==> src/rtl/cipher_pkg.sv <==
// -----------------------------------------------------------------------------
// cipher_pkg
// Types and constants shared by the shift-cipher encrypt and decrypt blocks.
//   ALPHA_LEN / ALPHA_BASE : size and first code of the upper-case alphabet
//   cipher_state_t         : message framing FSM states (IDLE / RUN)
//   shift_t                : per-byte shift amount, always in 0..ALPHA_LEN-1
//   wrap_shift()           : (key + offset) reduced into the alphabet range
// -----------------------------------------------------------------------------
package cipher_pkg;

    localparam int unsigned ALPHA_LEN  = 26;
    localparam logic [7:0]  ALPHA_BASE = 8'h41;   // 'A'
    localparam int unsigned SHIFT_W    = 5;

    typedef enum logic {
        ST_IDLE = 1'b0,
        ST_RUN  = 1'b1
    } cipher_state_t;

    typedef logic [SHIFT_W-1:0] shift_t;

    function automatic shift_t wrap_shift(input int unsigned key, input int unsigned offset);
        return shift_t'((key + offset) % ALPHA_LEN);
    endfunction

endpackage

==> src/rtl/letter_unshift.sv <==
// -----------------------------------------------------------------------------
// letter_unshift
// Combinational mod-26 subtraction on upper-case ASCII letters.
//   in_byte  : ciphertext byte
//   shift    : amount to subtract, 0..25
//   out_byte : 'A' + ((in_byte - 'A' - shift) mod 26) for 'A'..'Z',
//              otherwise in_byte unchanged
// -----------------------------------------------------------------------------
module letter_unshift
    import cipher_pkg::*;
(
    input  logic [7:0] in_byte,
    input  shift_t     shift,
    output logic [7:0] out_byte
);

    logic       is_letter;
    logic [7:0] offset;
    logic [7:0] shift_ext;

    always_comb begin
        is_letter = (in_byte >= ALPHA_BASE) && (in_byte < (ALPHA_BASE + 8'(ALPHA_LEN)));
        offset    = in_byte - ALPHA_BASE;
        shift_ext = {3'b000, shift};
        out_byte  = in_byte;
        if (is_letter) begin
            // Add one alphabet length before subtracting when the result
            // would otherwise go below 'A'.
            if (offset >= shift_ext) begin
                out_byte = ALPHA_BASE + (offset - shift_ext);
            end else begin
                out_byte = ALPHA_BASE + (offset + 8'(ALPHA_LEN) - shift_ext);
            end
        end
    end

endmodule

==> src/rtl/stream_decrypt.sv <==
// -----------------------------------------------------------------------------
// stream_decrypt
// Streaming shift-cipher decryptor for fixed-length messages with a single
// output register (accepts and emits in the same cycle).
//
// Parameters
//   MSG_LEN : message length in bytes (1..255)
//   KEY     : base shift (0..25)
// Ports
//   clk       : clock, all state on rising edge
//   rst_n     : asynchronous active-low reset
//   in_valid  / in_ready  / in_data  / in_last  : ciphertext input stream
//   out_valid / out_ready / out_data / out_last : plaintext output stream
//   len_err   : one-cycle pulse when in_last and the byte position disagree
//
// Configuration macro
//   STREAM_DECRYPT_ROLLING_KEY_EN : when defined the shift is (KEY + idx) mod 26,
//   otherwise KEY for every byte and idx only frames the message.
// -----------------------------------------------------------------------------
module stream_decrypt
    import cipher_pkg::*;
#(
    parameter int unsigned MSG_LEN = 23,
    parameter int unsigned KEY     = 3
)(
    input  logic       clk,
    input  logic       rst_n,
    input  logic       in_valid,
    output logic       in_ready,
    input  logic [7:0] in_data,
    input  logic       in_last,
    output logic       out_valid,
    input  logic       out_ready,
    output logic [7:0] out_data,
    output logic       out_last,
    output logic       len_err
);

    // A single-byte message still needs a one-bit counter to exist.
    localparam int unsigned     IDX_W   = (MSG_LEN > 1) ? $clog2(MSG_LEN) : 1;
    localparam logic [IDX_W-1:0] IDX_END = IDX_W'(MSG_LEN - 1);

    cipher_state_t    state_reg, state_next;
    logic [IDX_W-1:0] idx_reg, idx_next;
    logic             out_valid_reg, out_valid_next;
    logic [7:0]       out_data_reg, out_data_next;
    logic             out_last_reg, out_last_next;
    logic             len_err_reg, len_err_next;

    logic             ready_int;
    logic             accept;
    logic             at_end;
    logic             msg_done;
    shift_t           shift;
    logic [7:0]       plain;

`ifdef STREAM_DECRYPT_ROLLING_KEY_EN
    assign shift = wrap_shift(KEY, 32'(idx_reg));
`else
    assign shift = wrap_shift(KEY, 0);
`endif

    letter_unshift u_unshift (
        .in_byte  (in_data),
        .shift    (shift),
        .out_byte (plain)
    );

    // The output register can take a new byte whenever it is empty or
    // being drained in this same cycle.
    assign ready_int = !out_valid_reg || out_ready;
    assign in_ready  = ready_int;

    always_comb begin
        state_next     = state_reg;
        idx_next       = idx_reg;
        out_valid_next = out_valid_reg;
        out_data_next  = out_data_reg;
        out_last_next  = out_last_reg;
        len_err_next   = 1'b0;

        accept   = in_valid && ready_int;
        at_end   = (idx_reg == IDX_END);
        // Either framing source ends the message; disagreement is an error.
        msg_done = at_end || in_last;

        if (out_ready) begin
            out_valid_next = 1'b0;
        end

        if (accept) begin
            out_valid_next = 1'b1;
            out_data_next  = plain;
            out_last_next  = msg_done;
            len_err_next   = at_end ^ in_last;
            idx_next       = msg_done ? '0 : idx_reg + IDX_W'(1);
        end

        case (state_reg)
            ST_IDLE: if (accept && !msg_done) state_next = ST_RUN;
            ST_RUN:  if (accept && msg_done)  state_next = ST_IDLE;
            default: state_next = ST_IDLE;
        endcase
    end

    always_ff @(posedge clk or negedge rst_n) begin
        if (!rst_n) begin
            state_reg     <= ST_IDLE;
            idx_reg       <= '0;
            out_valid_reg <= 1'b0;
            out_data_reg  <= 8'h00;
            out_last_reg  <= 1'b0;
            len_err_reg   <= 1'b0;
        end else begin
            state_reg     <= state_next;
            idx_reg       <= idx_next;
            out_valid_reg <= out_valid_next;
            out_data_reg  <= out_data_next;
            out_last_reg  <= out_last_next;
            len_err_reg   <= len_err_next;
        end
    end

    assign out_valid = out_valid_reg;
    assign out_data  = out_data_reg;
    assign out_last  = out_last_reg;
    assign len_err   = len_err_reg;

endmodule

==> config.mk <==
export PLATFORM = asap7
export DESIGN_NAME = stream_decrypt
export DESIGN_NICKNAME = d
export VERILOG_FILES = /design/src/rtl/cipher_pkg.sv /design/src/rtl/letter_unshift.sv /design/src/rtl/stream_decrypt.sv
export SDC_FILE = /design/constraint.sdc
export NUM_CORES = 1
export LEC_CHECK = 0
export BUFFER_PORTS_ARGS = -buffer_cell BUFx4_ASAP7_75t_R
export CAP_MARGIN = 25
export CORE_UTILIZATION = 62
export CORNER = WC
export CTS_CLUSTER_DIAMETER = 50
export DETAILED_ROUTE_END_ITERATION = 10
export GPL_ROUTABILITY_DRIVEN = 0
export PLACE_DENSITY = 0.87
export SLEW_MARGIN = 15
export SYNTH_ARGS = -nofsm -noshare
export SYNTH_HDL_FRONTEND = slang
export SYNTH_HIERARCHICAL = 1
export SYNTH_MINIMUM_KEEP_SIZE = 0
export SYNTH_SLANG_ARGS = --single-unit
==> constraint.sdc <==
# times in ps, capacitances in fF
create_clock -name clk -period 1010 [get_ports clk]
set_input_delay 303 -clock clk [delete_from_list [all_inputs] [get_ports clk]]
set_output_delay 303 -clock clk [all_outputs]
set_load 0.5 [all_outputs]
==> Word-level counts from Yosys, hierarchy flattened <==
Index checks and enable logic that the tools add are counted.
{ "word_totals": {"regBits": 16, "out_inout_bits": 12, "wordCells": 29} }
{ "classes": {"n_addsub": 7, "magnitude_cmp": 3, "eq_ne": 1, "mux": 6, "bitwise_logic": 1, "n_reduce_logical": 6} }
{ "ops": {"columns": ["cell", "n"], "rows": [
  ["$add A7 B8 Y8 const A", 2],
  ["$mux W8", 2],
  ["$sub A8 B2 Y8 const B", 2],
  ["$add A8 B5 Y8 const B", 1],
  ["$ge A8 B2 Y1 const B", 1],
  ["$ge A8 B7 Y1 const B", 1],
  ["$lt A8 B7 Y1 const B", 1],
  ["$sub A8 B7 Y8 const B", 1],
  ["$add A5 B1 Y5 const B", 1],
  ["$eq A5 B5 Y1 const B", 1],
  ["$mux W5", 1],
  ["$mux W1", 3],
  ["$logic_and A1 B1 Y1", 2],
  ["$logic_or A1 B1 Y1", 2],
  ["$reduce_bool A2 Y1", 1],
  ["$logic_not A1 Y1", 1],
  ["$xor A1 B1 Y1", 1]
]} }

==> Longest topological paths before layout <==
Gate-level depths: netlist (run 1).
{ "logic_depth": {"ltp_word": 6, "depth_mapped": 12} }

==> By module <==
The synthesis (run 1) kept the hierarchy.
{ "modules_own_cells": {"columns": ["mod", "n_inst", "cells_each", "area_per_inst_um2", "seq_area_each_um2"], "rows": [
  ["stream_decrypt", 1, 86, 11.941, 6.065],
  ["letter_unshift", 1, 96, 10.585, 0.000]
]} }

==> Worst setup path after synthesis (run 1) <==
Ideal clock, no wire load.
{ "synth_path": {"kind": "input to register", "start": "in in_data[0]", "end": "reg out_data_reg[4] (netlist: out_data[4])", "setup_time_ps": 34.6, "arrival_ps": 744.8, "path_slack_ps": 230.6, "path_stages": 12, "path_buffers": 1, "cell_sequence": "BUFx6f > NOR2x1 > XNOR2x2 > XNOR2x2 > FAx1 > INVx1 > FAx1 > XNOR2x2 > XNOR2x2 > OR2x2 > AO31x2 > AO21x1"} }
{ "synth_between": {"elab_chain_cells": 6, "word_cells_on_any_way": 12, "classes_between": "add/sub: 6; order compare: 3; mux: 2; reduce/logical: 1"} }
{ "synth_lines": {"columns": ["element", "line", "source"], "rows": [
  ["from (decl)", "stream_decrypt.sv:30", "input logic [7:0] in_data,"],
  ["$sub A8 B7 Y8", "letter_unshift.sv:23", "offset = in_byte - ALPHA_BASE;"],
  ["$add A8 B5 Y8", "letter_unshift.sv:32", "out_byte = ALPHA_BASE + (offset + 8'(ALPHA_LEN) - shift_ext);"],
  ["$sub A8 B2 Y8", "letter_unshift.sv:32", null],
  ["$add A7 B8 Y8", "letter_unshift.sv:32", null],
  ["$mux W8", "letter_unshift.sv:29", "if (offset >= shift_ext) begin"],
  ["$mux W8 (*)", "letter_unshift.sv:26", "if (is_letter) begin"],
  ["net plain[4]", "stream_decrypt.sv:55", "logic [7:0] plain;"],
  ["to (signal assigned)", "stream_decrypt.sv:118", "out_data_reg <= out_data_next;"],
  ["to (decl)", "stream_decrypt.sv:46", "logic [7:0] out_data_reg, out_data_next;"]
]} }
Mark *: on every way through the listed nets, which the timed path passes. The rest lies on a longest branch.
A chain may end at the register's enable or synchronous reset.

==> Final worst setup path (run 1) <==
Same ends and word-level chain as after synthesis.

==> run summary, run 1 <==
Dividing the final minimum period by the clock period gives 75.0%. The setup total negative slack came out at 0 ps. The synthesis-to-layout area growth came out at 19.9%. The area used by multi-input combinational logic is 14.4 um^2. By area, the combinational part of the netlist is dominated by simple AND/OR/NAND/NOR gates. The number of standard-cell rows in the floorplan came out at 22. Post-CTS repair changed the size of 0 cells. The max-slew violation total from the final report is 0.

The critical path is of the in2reg type. The number of instances on the worst hold path came out at 1. The final-report hold violation count came out at 0. The compound-gate portion of the synthesized area is 20.8%. STA puts the critical path data arrival time at 794 ps. The flip-flop count of the largest register after layout is 8. The tree built by TritonCTS fans out to 16 sinks.

The clock latency reported for the late side of the worst-skew pair is 64 ps. The run finished with clean final reports. The count of max-cap constraint violations is 0.

The combined flip-flop and latch cell area is 6.07 um^2. The worst-margin pin slew came out at 147 ps. The width of the chip came out at 8.03 um. The iteration count of the initial detailed-routing pass came out at 2. The area inside the core boundary is 35.6 um^2. In this run, CTS created clock tree buffers numbering 3. Power spread over the standard cell area amounts to 2020 nW/um^2. The mean routed wirelength per cell is 1.41 um.

The buffer depth of the longest clock path is 2. The clock-pin slew of the registers on the worst-case setup and hold paths came out at 45 ps. Once detail routing completed, the nets flagged for antenna violations numbered 0. The global-route usage over all layers came out at 7.72%. The leakage power figure is 252 nW. The area of the mapped netlist is 22.5 um^2. After Yosys synthesis, and, or, nand and nor cells account for 25.6% of the synthesized area.

The height of the die came out at 8.03 um. In this run, post-CTS hold repair placed 0 buffers. Tracing the worst setup path back leads to its startpoint at in_data[0]. The dominant cell by count in the synthesized netlist is INVx1_ASAP7_75t_R. The register area share after synthesis came out at 26.9%. The TritonCTS clock tree is done. The cell count after synthesis is 182. The largest total area in the synthesized netlist belongs to DFFASRHQNx1_ASAP7_75t_R.

IR analysis of the VDD net gives a maximum drop of 680 uV. The via count is 1610. The area of placed instances came out at 26.6 um^2. The starting density of the core is 63.3%.

The synthesis-stage register bit count is 16. The via count of the first global-routing pass is 1570. The adder-cell share of the synthesized area is 4.21%. The number of inserted filler cells in the final layout came out at 180. In this run the worst hold path is classified as reg2reg.

Ranked by total cell area, the synthesized netlist is headed by DFFASRHQNx1_ASAP7_75t_R (27%), XNOR2x2_ASAP7_75t_R (7.8%), AO21x1_ASAP7_75t_R (7.8%). The beginning of the worst hold path is out_last$_DFFE_PN0P_. The clock skew after layout came out at 5.66 ps. At the worst endpoint, the required time is 1046 ps. The post-synthesis async set-or-reset flop share came out at 100%. The highest net fanout along the worst path came out at 8. The warning count from the yosys run is 33.

The shortest clock period the worst path allows after layout came out at 757 ps. The internal reg-to-reg setup slack came out at 676 ps. The kind of start point of the critical path is a primary input. The number of nets in the layout came out at 247.

After the first detailed-routing iteration, the DRC count stood at 42. The setup-violating endpoint count in the final report is 0. Summed over all layers, the global routing overflow is 0.

The HPWL after detailed placement is 333 um. The maximum level of the CTS H-tree came out at 1. Setup repair after global routing left no endpoint under its margin. The nature of the critical path endpoint is a flip-flop. The most used flip-flop cell after synthesis is DFFASRHQNx1_ASAP7_75t_R.

The worst hold path terminates at out_last$_DFFE_PN0P_. The count of buffers added by post-CTS timing repair for setup came out at 0. The global-route wire length before repair is 666 um. The synthesized design devotes to its leading area cell type 26.9% of total area.

The count of distinct cell types in the synthesized netlist is 33. The number of placed I/O pins is 25. The die footprint came out at 64.4 um^2. The area of all placed cells without fillers is 27.0 um^2.

The post-detailed-route DRC marker count is 0. The startpoint identified for the worst register-to-register timing path is idx_reg[1]$_DFFE_PN0P_. The worst max-slew margin expressed relative to the limit is 54.0%. The count of antenna diodes in the layout is 0. After detailed routing, the number of vias per cell comes to 5.90. The average footprint of a synthesized cell came out at 0.124 um^2. The count of input and output buffers came out at 24. The maximum clock rate is 1320 MHz.

The count of cells along the worst register-to-register path came out at 4. Sorting the synthesized cells by how often they occur yields INVx1_ASAP7_75t_R (27), AO21x1_ASAP7_75t_R (20), AND2x2_ASAP7_75t_R (17), DFFASRHQNx1_ASAP7_75t_R (16). The layout cell share with drive strength beyond 1 came out at 37.1%. Entering global routing, the biggest net connects 17 pins.

The synthesized netlist devotes 13.1% of its cell area to XOR and XNOR gates. The capture point of the worst reg-to-reg path is len_err$_DFF_PN0_. The tree is rooted in a BUFx2_ASAP7_75t_R. The total detailed-routing wirelength is 384 um.
==> stage by stage <==
step	setup slack, ps	util (%)	hold slack (ps)	instances	power [mW]
2_1_floorplan	231	-	80.8	209	0.0404
3_3_place_gp	202	74.7	84.1	269	0.0442
3_5_place_dp	183	74.7	85.3	269	0.0451
4_1_cts	255	75.8	84.4	273	0.0544
5_1_grt	245	75.8	89.1	273	0.0564
6_report	253	75.8	83.8	273	0.0545
==> how the worst max path moves through the flow <==
stage | cells past startpoint | endpoint | slack [ps]
floorplan | 12 | out_data[4]$_DFFE_PN0P_ | 231
global placement | 12 | out_data[4]$_DFFE_PN0P_ | 202
detailed placement | 12 | out_data[4]$_DFFE_PN0P_ | 183
CTS | 12 | out_data[4]$_DFFE_PN0P_ | 255
global route | 12 | out_data[4]$_DFFE_PN0P_ | 245
finish | 12 | out_data[4]$_DFFE_PN0P_ | 253
==> power by group <==
part	internal (mW)	switching, mW
Clock	0.00498	0.00459
Combinational	0.0158	0.0120
Sequential	0.0151	0.00193
Total	0.0358	0.0185
==> area by class of cell <==
type	instances	area share (%)
sequential	16	22.5
timing repair buffer	24	9.07
clock buffer	4	1.46
tie	29	4.70
inverter	27	4.37
tap	44	4.75
multi-input combinational	129	53.2
==> layout by cell type (no fill, tap or decap) <==
| master | count |
|---|---|
| AND2x2_ASAP7_75t_R | 17 |
| AND2x4_ASAP7_75t_R | 1 |
| AND3x1_ASAP7_75t_R | 5 |
| AND4x1_ASAP7_75t_R | 1 |
| AO21x1_ASAP7_75t_R | 20 |
| AO21x2_ASAP7_75t_R | 2 |
| AO221x1_ASAP7_75t_R | 2 |
| AO31x2_ASAP7_75t_R | 2 |
| AO32x1_ASAP7_75t_R | 4 |
| AOI21x1_ASAP7_75t_R | 3 |
| BUFx2_ASAP7_75t_R | 3 |
| BUFx4_ASAP7_75t_R | 24 |
| BUFx8_ASAP7_75t_R | 1 |
| DFFASRHQNx1_ASAP7_75t_R | 16 |
| FAx1_ASAP7_75t_R | 4 |
| INVx1_ASAP7_75t_R | 27 |
| MAJx2_ASAP7_75t_R | 1 |
| NAND2x1_ASAP7_75t_R | 9 |
| NOR2x1_ASAP7_75t_R | 8 |
| NOR2x2_ASAP7_75t_R | 1 |
| NOR3x1_ASAP7_75t_R | 1 |
| OA211x2_ASAP7_75t_R | 2 |
| OA21x2_ASAP7_75t_R | 7 |
| OA31x2_ASAP7_75t_R | 1 |
| OR2x2_ASAP7_75t_R | 7 |
| OR2x4_ASAP7_75t_R | 1 |
| OR3x1_ASAP7_75t_R | 11 |
| OR4x2_ASAP7_75t_R | 1 |
| TIEHIx1_ASAP7_75t_R | 22 |
| TIELOx1_ASAP7_75t_R | 7 |
| XNOR2x1_ASAP7_75t_R | 4 |
| XNOR2x2_ASAP7_75t_R | 11 |
| XOR2x2_ASAP7_75t_R | 3 |
==> critical path, cell delays in order <==
cell	delay [ps]
BUFx4_ASAP7_75t_R	44
NOR2x1_ASAP7_75t_R	31
XNOR2x2_ASAP7_75t_R	48
XNOR2x2_ASAP7_75t_R	64
FAx1_ASAP7_75t_R	39
INVx1_ASAP7_75t_R	29
FAx1_ASAP7_75t_R	40
XNOR2x2_ASAP7_75t_R	66
XNOR2x2_ASAP7_75t_R	43
OR2x2_ASAP7_75t_R	28
AO31x2_ASAP7_75t_R	30
AO21x1_ASAP7_75t_R	26
==> kinds of logic (layout without fill, tap and decap cells) <==
group | after synthesis | after routing
AOI/OAI and AO/OA | 43 | 43
xor gates and xnor gates | 18 | 18
adders and majority gates | 5 | 5
buffers and inverters | 35 | 55
DFF | 16 | 16
other | 2 | 29
and+or+nand+nor | 63 | 63
==> metal layers <==
| layer | GRT usage (%) | share of wire [%] | wire (um) | vias to the layer above |
|---|---|---|---|---|
| M5 | 2.31 | 3.4 | 13 | 0 |
| M3 | 17.4 | 55 | 211 | 71 |
| M4 | 1.07 | 7.3 | 28 | 16 |
| M6 | 0 | 0 | 0 | 0 |
| M2 | 16.3 | 34 | 131 | 884 |
| M7 | 0 | 0 | 0 | - |
| M1 | - | - | - | 639 |
Power figures use the tool's default switching activity.
==> run 2, diff against run 1 <==
ABC_AREA = 1   (was not set)
CORE_UTILIZATION = 53   (was 62)
PLACE_DENSITY = 0.78   (was 0.87)
clock period = 690 ps   (was 1010 ps; I/O delays follow)
==> run summary, run 2 <==
The signal arrival time at the worst endpoint is 652 ps. The clock latency reported for the late side of the worst-skew pair came out at 64 ps. The number of inserted filler cells in the final layout is 284. The worst setup path is of the in2reg kind. For this run, design rule violations remaining after detail routing come to 0.

After clock tree synthesis, the flow added hold-fix buffers numbering 0. Averaged over all synthesized cells, the footprint is 0.118 um^2. After detailed routing, the number of vias per cell comes to 5.28. The final antenna-violating net count is 0. The count of input and output buffers is 24. For the pin with the worst max-slew slack, the measured transition is 236 ps.

The startpoint of the most critical setup path is in_data[2]. The ratio of total power to cell area is 2560 nW/um^2. The global-route usage over all layers came out at 6.73%. The completed layout was analyzed and its total power is 80.4 uW. The via count of the first global-routing pass was 1750. The worst pin sits at a relative slew slack of 26.2%. The worst register-to-register path begins at out_valid$_DFFE_PN0P_. In this run, the number of DRC markers left after iteration 0 of detailed routing was 12. The warning count from the yosys run came out at 33. The number of standard-cell rows in the floorplan came out at 25. The synthesis-stage register bit count came out at 16. The starting density of the core is 55.4%. Signal routing reaches up to M5. In the post-synthesis netlist, the cell with the most instances is INVx1_ASAP7_75t_R. The routed length on M3 came out at 208 um.

The via count came out at 1737. The worst setup path is captured at a flip-flop. Measured along the x axis, the die boundary spans 8.99 um. Hold is met by 106 ps. In the final layout, the share of cells above drive strength 1 is 25.8%. The leakage power figure came out at 290 nW. The area of the mapped netlist came out at 25.9 um^2.

The maximum clock rate is 1630 MHz. The post-synthesis async set-or-reset flop share came out at 100%. The number of setup buffers added after CTS is 0. Summed over all layers, the global routing overflow is 0.

Setup repair after global routing left no endpoint under its margin. The number of CTS-inserted buffers is 3. The routed design has 389 um of wire. For this run, the post-layout net count is 297.

The shortest clock period the worst path allows after layout is 615 ps. The count of antenna diodes in the layout came out at 0. The flow ran to the end, and the final reports show no timing, DRC or antenna violations. Max-cap violations in this run came to 0.

The mean routed wirelength per cell is 1.18 um. The setup total negative slack is 0 ps. Entering global routing, the biggest net connects 17 pins.

In this run the standard cell core region covers 46.7 um^2. The half-perimeter wire length of the detailed placement result is 351 um. Ranked by total cell area, the synthesized netlist is headed by DFFASRHQNx1_ASAP7_75t_R (23%), OAI21x1_ASAP7_75t_R (11%), AOI21x1_ASAP7_75t_R (9.5%). The startpoint identified for the worst hold timing path is out_last$_DFFE_PN0P_. The global-route wire length before repair is 698 um. The commonest cells after synthesis are INVx1_ASAP7_75t_R (45), OAI21x1_ASAP7_75t_R (25), NAND2x1_ASAP7_75t_R (22), AOI21x1_ASAP7_75t_R (21), NOR2x1_ASAP7_75t_R (21). The part of the cycle the worst path needs is 89.1%. The cell type contributing the most total cell area after synthesis is DFFASRHQNx1_ASAP7_75t_R. The internal reg-to-reg setup slack is 300 ps.

The primary flip-flop cell chosen by synthesis mapping is DFFASRHQNx1_ASAP7_75t_R. In this run the worst hold path is classified as reg2reg. The clock passes through at most 2 buffers. The worst voltage drop across the vdd grid came out at 648 uV.

The data required time of the worst path is 727 ps. The synthesis-to-layout area growth is 21.6%. The count of distinct cell types in the synthesized netlist came out at 26.

Leaving out fill and tap cells, the most frequent cell in the layout is INVx1_ASAP7_75t_R. The cell sitting at the root of the clock tree is a BUFx2_ASAP7_75t_R. The cell count after synthesis is 219. The sum of routed wire segments on M2 is 146 um. In the layout the commonest cells are INVx1_ASAP7_75t_R (43), OAI21x1_ASAP7_75t_R (25), BUFx4_ASAP7_75t_R (24). In this run the number of H-tree levels came out at 1.

The height of the die is 8.99 um. Before antenna repair, the detailed router went through 2 iterations. The fraction of post-synthesis cell area in the top cell type by area came out at 23.4%. The number of gates resized after cts is 0. The final-report hold violation count came to 0. The total length of routed M4 wires came out at 21 um. The die footprint is 80.7 um^2. During I/O placement, the number of pins put on the boundary was 25. The flip-flop count of the largest register after layout is 8.

The TritonCTS clock tree is done. The clock net in this run drives a total of 16 sinks. The register area share after synthesis is 23.4%. The max-slew violation total from the final report came out at 0. The setup-violating endpoint count in the final report came out at 0. The highest net fanout along the worst path came out at 8.

The clock-pin slew of the registers on the worst-case setup and hold paths came out at 40 ps. STA classifies the critical path startpoint as a primary input. On the final layout, the worst clock skew is 5.85 ps.
run 2: changes by cell type after synthesis, moves of 5 or more:
cell	change
NOR3x1_ASAP7_75t_R	+7
XNOR2x2_ASAP7_75t_R	-11
NAND2x2_ASAP7_75t_R	+5
NAND2x1_ASAP7_75t_R	+13
AOI21x1_ASAP7_75t_R	+18
OAI21x1_ASAP7_75t_R	+25
INVx1_ASAP7_75t_R	+18
OA21x2_ASAP7_75t_R	-7
OR3x1_ASAP7_75t_R	-11
AO21x1_ASAP7_75t_R	-8
NOR2x1_ASAP7_75t_R	+13
AND2x2_ASAP7_75t_R	-7
NAND3x1_ASAP7_75t_R	+5
OR2x2_ASAP7_75t_R	-7
run 2: area by class of cell:
class | instances | area [um^2] | area share [%]
clock buffers | 4 | 0.394 | 1.25
inverters | 50 | 2.36 | 7.51
multi-input cells | 146 | 16.7 | 53.1
flip-flops and latches | 16 | 6.07 | 19.3
well taps | 50 | 1.46 | 4.63
tie cells | 28 | 1.22 | 3.89
repair buffers | 35 | 3.25 | 10.3
run 2: cells by family (layout without fill, tap and decap cells):
kind of cell	count (synthesis)	after routing	share of synthesized area, %
flip-flops	16	16	23.4
buffers and inverters	55	89	11.8
other	2	28	0.338
adder cells (fa/ha/maj)	4	4	3.16
AO/OA/AOI/OAI	60	60	25.9
XOR/XNOR	8	8	5.02
AND/OR/NAND/NOR	74	74	30.3
run 2: final timing paths:
path | cells after the start | to
setup / recovery | 13 | out_data[4]$_DFFE_PN0P_
hold / removal | 3 | out_last$_DFFE_PN0P_
setup reg to reg | 5 | idx_reg[4]$_DFFE_PN0P_
hold reg to reg | 3 | out_last$_DFFE_PN0P_
max in group asynchronous | 1 | idx_reg[0]$_DFFE_PN0P_
min in group asynchronous | 1 | out_data[4]$_DFFE_PN0P_
run 2: worst max-delay path, cell delays in order:
cell                 delay, ps
BUFx4_ASAP7_75t_R           48
INVx1_ASAP7_75t_R           38
AOI21x1_ASAP7_75t_R         38
OAI21x1_ASAP7_75t_R         42
INVx2_ASAP7_75t_R           24
NOR2x1_ASAP7_75t_R          27
INVx2_ASAP7_75t_R           24
FAx1_ASAP7_75t_R            38
XOR2x2_ASAP7_75t_R          49
XOR2x2_ASAP7_75t_R          50
OAI21x1_ASAP7_75t_R         15
OAI21x1_ASAP7_75t_R         20
AO21x1_ASAP7_75t_R          28
run 2: through the flow:
stage	area, um^2	cells	setup slack, ps	util, %
6_report	31.5	329	75.5	67.4
5_1_grt	31.5	329	60.5	67.4
4_1_cts	31.5	329	74.8	67.4
3_5_place_dp	31.1	325	0.365	66.6
3_3_place_gp	31.1	325	6.54	66.6
2_1_floorplan	27.1	245	4.53	-
run 2: where the power goes:
part	internal, mW	switching, mW	leakage, nW
clock	0.00728	0.00642	6.13
combinational	0.0195	0.0215	248
sequential	0.0220	0.00346	35.7
total	0.0488	0.0313	290
run 2: per-layer routing:
metal,GRT usage [%],vias to the layer above
M7,0,-
M6,0,0
M5,2.31,0
M4,1.26,14
M3,15.0,48
M2,13.7,917
M1,-,758
==> run 3, diff against run 2 <==
CORE_UTILIZATION = 54   (was 53)
CTS_BUF_LIST = BUFx2_ASAP7_75t_R   (was not set)
GPL_TIMING_DRIVEN = 0   (was not set)
PLACE_DENSITY = 0.79   (was 0.78)
RECOVER_POWER = 50   (was not set)
==> run summary, run 3 (same netlist as run 2, synthesis figures left out) <==
The iteration count of the initial detailed-routing pass is 2. Relative to the synthesized area, the layout overhead comes to 18.9%. The buffer depth of the longest clock path came out at 2. The layout cell share with drive strength beyond 1 came out at 22.7%.

During placement, the flow inserted port buffers numbering 21. The post-detailed-route DRC marker count came out at 0. The final antenna-violating net count came out at 0.

Clock tree synthesis selected as its root buffer the cell BUFx2_ASAP7_75t_R. The worst-margin pin slew is 125 ps. The worst voltage drop across the vdd grid is 634 uV.

The worst hold path belongs to the class reg2reg. The count of antenna diodes in the layout came out at 0. In this run the number of H-tree levels came out at 1. The flow ran to the end, and the final reports show no timing, DRC or antenna violations. The area of placed instances is 30.7 um^2. The first global-routing pass estimated 695 um of wire. The number of standard-cell rows in the floorplan came out at 25. The number of placed I/O pins came out at 25.

Clock latency on the worst-skew pair, taken at its later pin, is 63 ps. The mean routed wirelength per cell came out at 1.20 um. After the first detailed-routing iteration, the DRC count stood at 10. The total detailed-routing wirelength came out at 384 um.

In the global route stage, overall resource usage came out at 6.69%. The area used by multi-input combinational logic is 16.7 um^2. The count of buffers added by post-CTS timing repair for setup came out at 0.

The ratio of total power to cell area is 2470 nW/um^2. The pin count of the biggest net entering global routing came out at 17. The highest net fanout along the worst path came out at 9. The post-detailed-route via-to-cell ratio came out at 5.30. After the last flow step, the layout net total stands at 288.

The starting density of the core is 55.9%. The count of max-cap constraint violations is 0. Setup repair after global routing left no endpoint under its margin. The logic gate share of total power is 53.4%. Internal power comes to 44.6 uW. The worst setup path category is in2reg. The number of inserted filler cells in the final layout is 276. In the final layout, flip-flops and latches occupy 6.07 um^2. The internal reg-to-reg setup slack came out at 346 ps. The capture point of the worst reg-to-reg path is out_data[5]$_DFFE_PN0P_. STA puts the critical path data arrival time at 679 ps. The clock-pin slew of the registers on the worst-case setup and hold paths came out at 39 ps. The clock skew after layout is 5.68 ps. The width of the chip came out at 8.92 um. The switching share of power is 40.8%.

Of the available clock period, the critical path in the final layout requires 93.5%. The final core area utilization came out at 66.5%. Summed over all cells, the static leakage comes to 278 nW. The via count of the first global-routing pass is 1720. The total overflow left after global routing is 0. TritonCTS built the clock tree. The detailed router placed 1692 vias in this run. The library cell used most frequently in the layout, excluding fill and tap cells, is INVx1_ASAP7_75t_R. The clock sink count came out at 16.

The area inside the core boundary came out at 46.3 um^2. The height of the die is 8.92 um. Hold repair after CTS inserted 0 buffers.

The final-report hold violation count is 0. The max-slew violation total from the final report came out at 0. The number of cells on the worst reg-to-reg path is 4. The number of instances on the worst hold path is 3. Post-CTS repair changed the size of 0 cells.

The number of CTS-inserted buffers came out at 3. The endpoint of the worst hold-timing path is out_last$_DFFE_PN0P_. The setup-violating endpoint count in the final report came out at 0. The flip-flop count of the largest register after layout is 8.

The reg-to-reg critical path startpoint is out_valid$_DFFE_PN0P_. The kind of start point of the critical path is a primary input. The shortest clock period the worst path allows after layout came out at 645 ps. Derived from the worst setup path, the maximum achievable clock frequency is 1550 MHz. The clock network fraction of total power is 12.8%. The worst setup path is captured at a flip-flop. The beginning of the worst hold path is out_last$_DFFE_PN0P_. In the layout the commonest cells are INVx1_ASAP7_75t_R (43), OAI21x1_ASAP7_75t_R (25), NAND2x1_ASAP7_75t_R (22).

The switching power of the nets came out at 30.9 uW. The sequential share of power is 33.8%. The area of all placed cells without fillers is 30.8 um^2. The worst max-slew margin expressed relative to the limit is 60.9%. The half-perimeter wire length of the detailed placement result came out at 344 um. The die footprint is 79.6 um^2. The data required time of the worst path came out at 724 ps.
run 3: cell type report:
class	instances	area share (%)
Buffer	5	2.18
Clock buffer	3	0.711
Inverter	50	7.68
Multi-Input combinational cell	146	54.1
Sequential cell	16	19.7
Tap cell	50	4.74
Tie cell	28	3.98
Timing Repair Buffer	21	6.87
run 3: metal layers:
| metal | wire length, um | track usage (%) |
|---|---|---|
| M7 | 0 | 0 |
| M6 | 0 | 0 |
| M5 | 6 | 1.81 |
| M4 | 23 | 0.997 |
| M3 | 207 | 15.1 |
| M2 | 146 | 14.1 |
run 3: worst max path at each step:
stage	startpoint	end	slack (ps)
after floorplan	in_data[0]	out_data[4]$_DFFE_PN0P_	5
after global placement	in_data[0]	out_data[4]$_DFFE_PN0P_	-19
after detailed placement	in_data[0]	out_data[4]$_DFFE_PN0P_	-26
after CTS	in_data[0]	out_data[4]$_DFFE_PN0P_	45
after global routing	in_data[0]	out_data[4]$_DFFE_PN0P_	29
final	in_data[0]	out_data[4]$_DFFE_PN0P_	45
run 3: through the flow:
step | std cells | total power [mW] | hold slack, ps | worst slack [ps] | setup TNS (ps)
after floorplan | 245 | 0.0590 | 103 | 4.53 | 0
after global placement | 316 | 0.0665 | 105 | -18.9 | -27.4
after detailed placement | 316 | 0.0669 | 107 | -26.0 | -41.4
after CTS | 319 | 0.0765 | 107 | 44.5 | 0
after global routing | 319 | 0.0792 | 112 | 28.6 | 0
final | 319 | 0.0758 | 106 | 45.0 | 0
run 3: worst max-delay path: stages:
cell                 delay [ps]
BUFx6f_ASAP7_75t_R           24
NOR2x2_ASAP7_75t_R           42
NAND2x2_ASAP7_75t_R          50
INVx3_ASAP7_75t_R            31
OAI21x1_ASAP7_75t_R          41
INVx2_ASAP7_75t_R            25
NOR2x1_ASAP7_75t_R           27
INVx2_ASAP7_75t_R            24
FAx1_ASAP7_75t_R             39
XOR2x2_ASAP7_75t_R           50
XOR2x2_ASAP7_75t_R           50
OAI21x1_ASAP7_75t_R          15
OAI21x1_ASAP7_75t_R          22
AO21x1_ASAP7_75t_R           29
run 3: power groups by stage:
stage / logic, mW / clock network [mW] / registers [mW]
after floorplan: 0.0332 / 0 / 0.0258
after global placement: 0.0404 / 0 / 0.0261
after detailed placement: 0.0407 / 0 / 0.0262
after CTS: 0.0410 / 0.00982 / 0.0257
after global routing: 0.0429 / 0.0105 / 0.0259
final: 0.0405 / 0.00967 / 0.0256
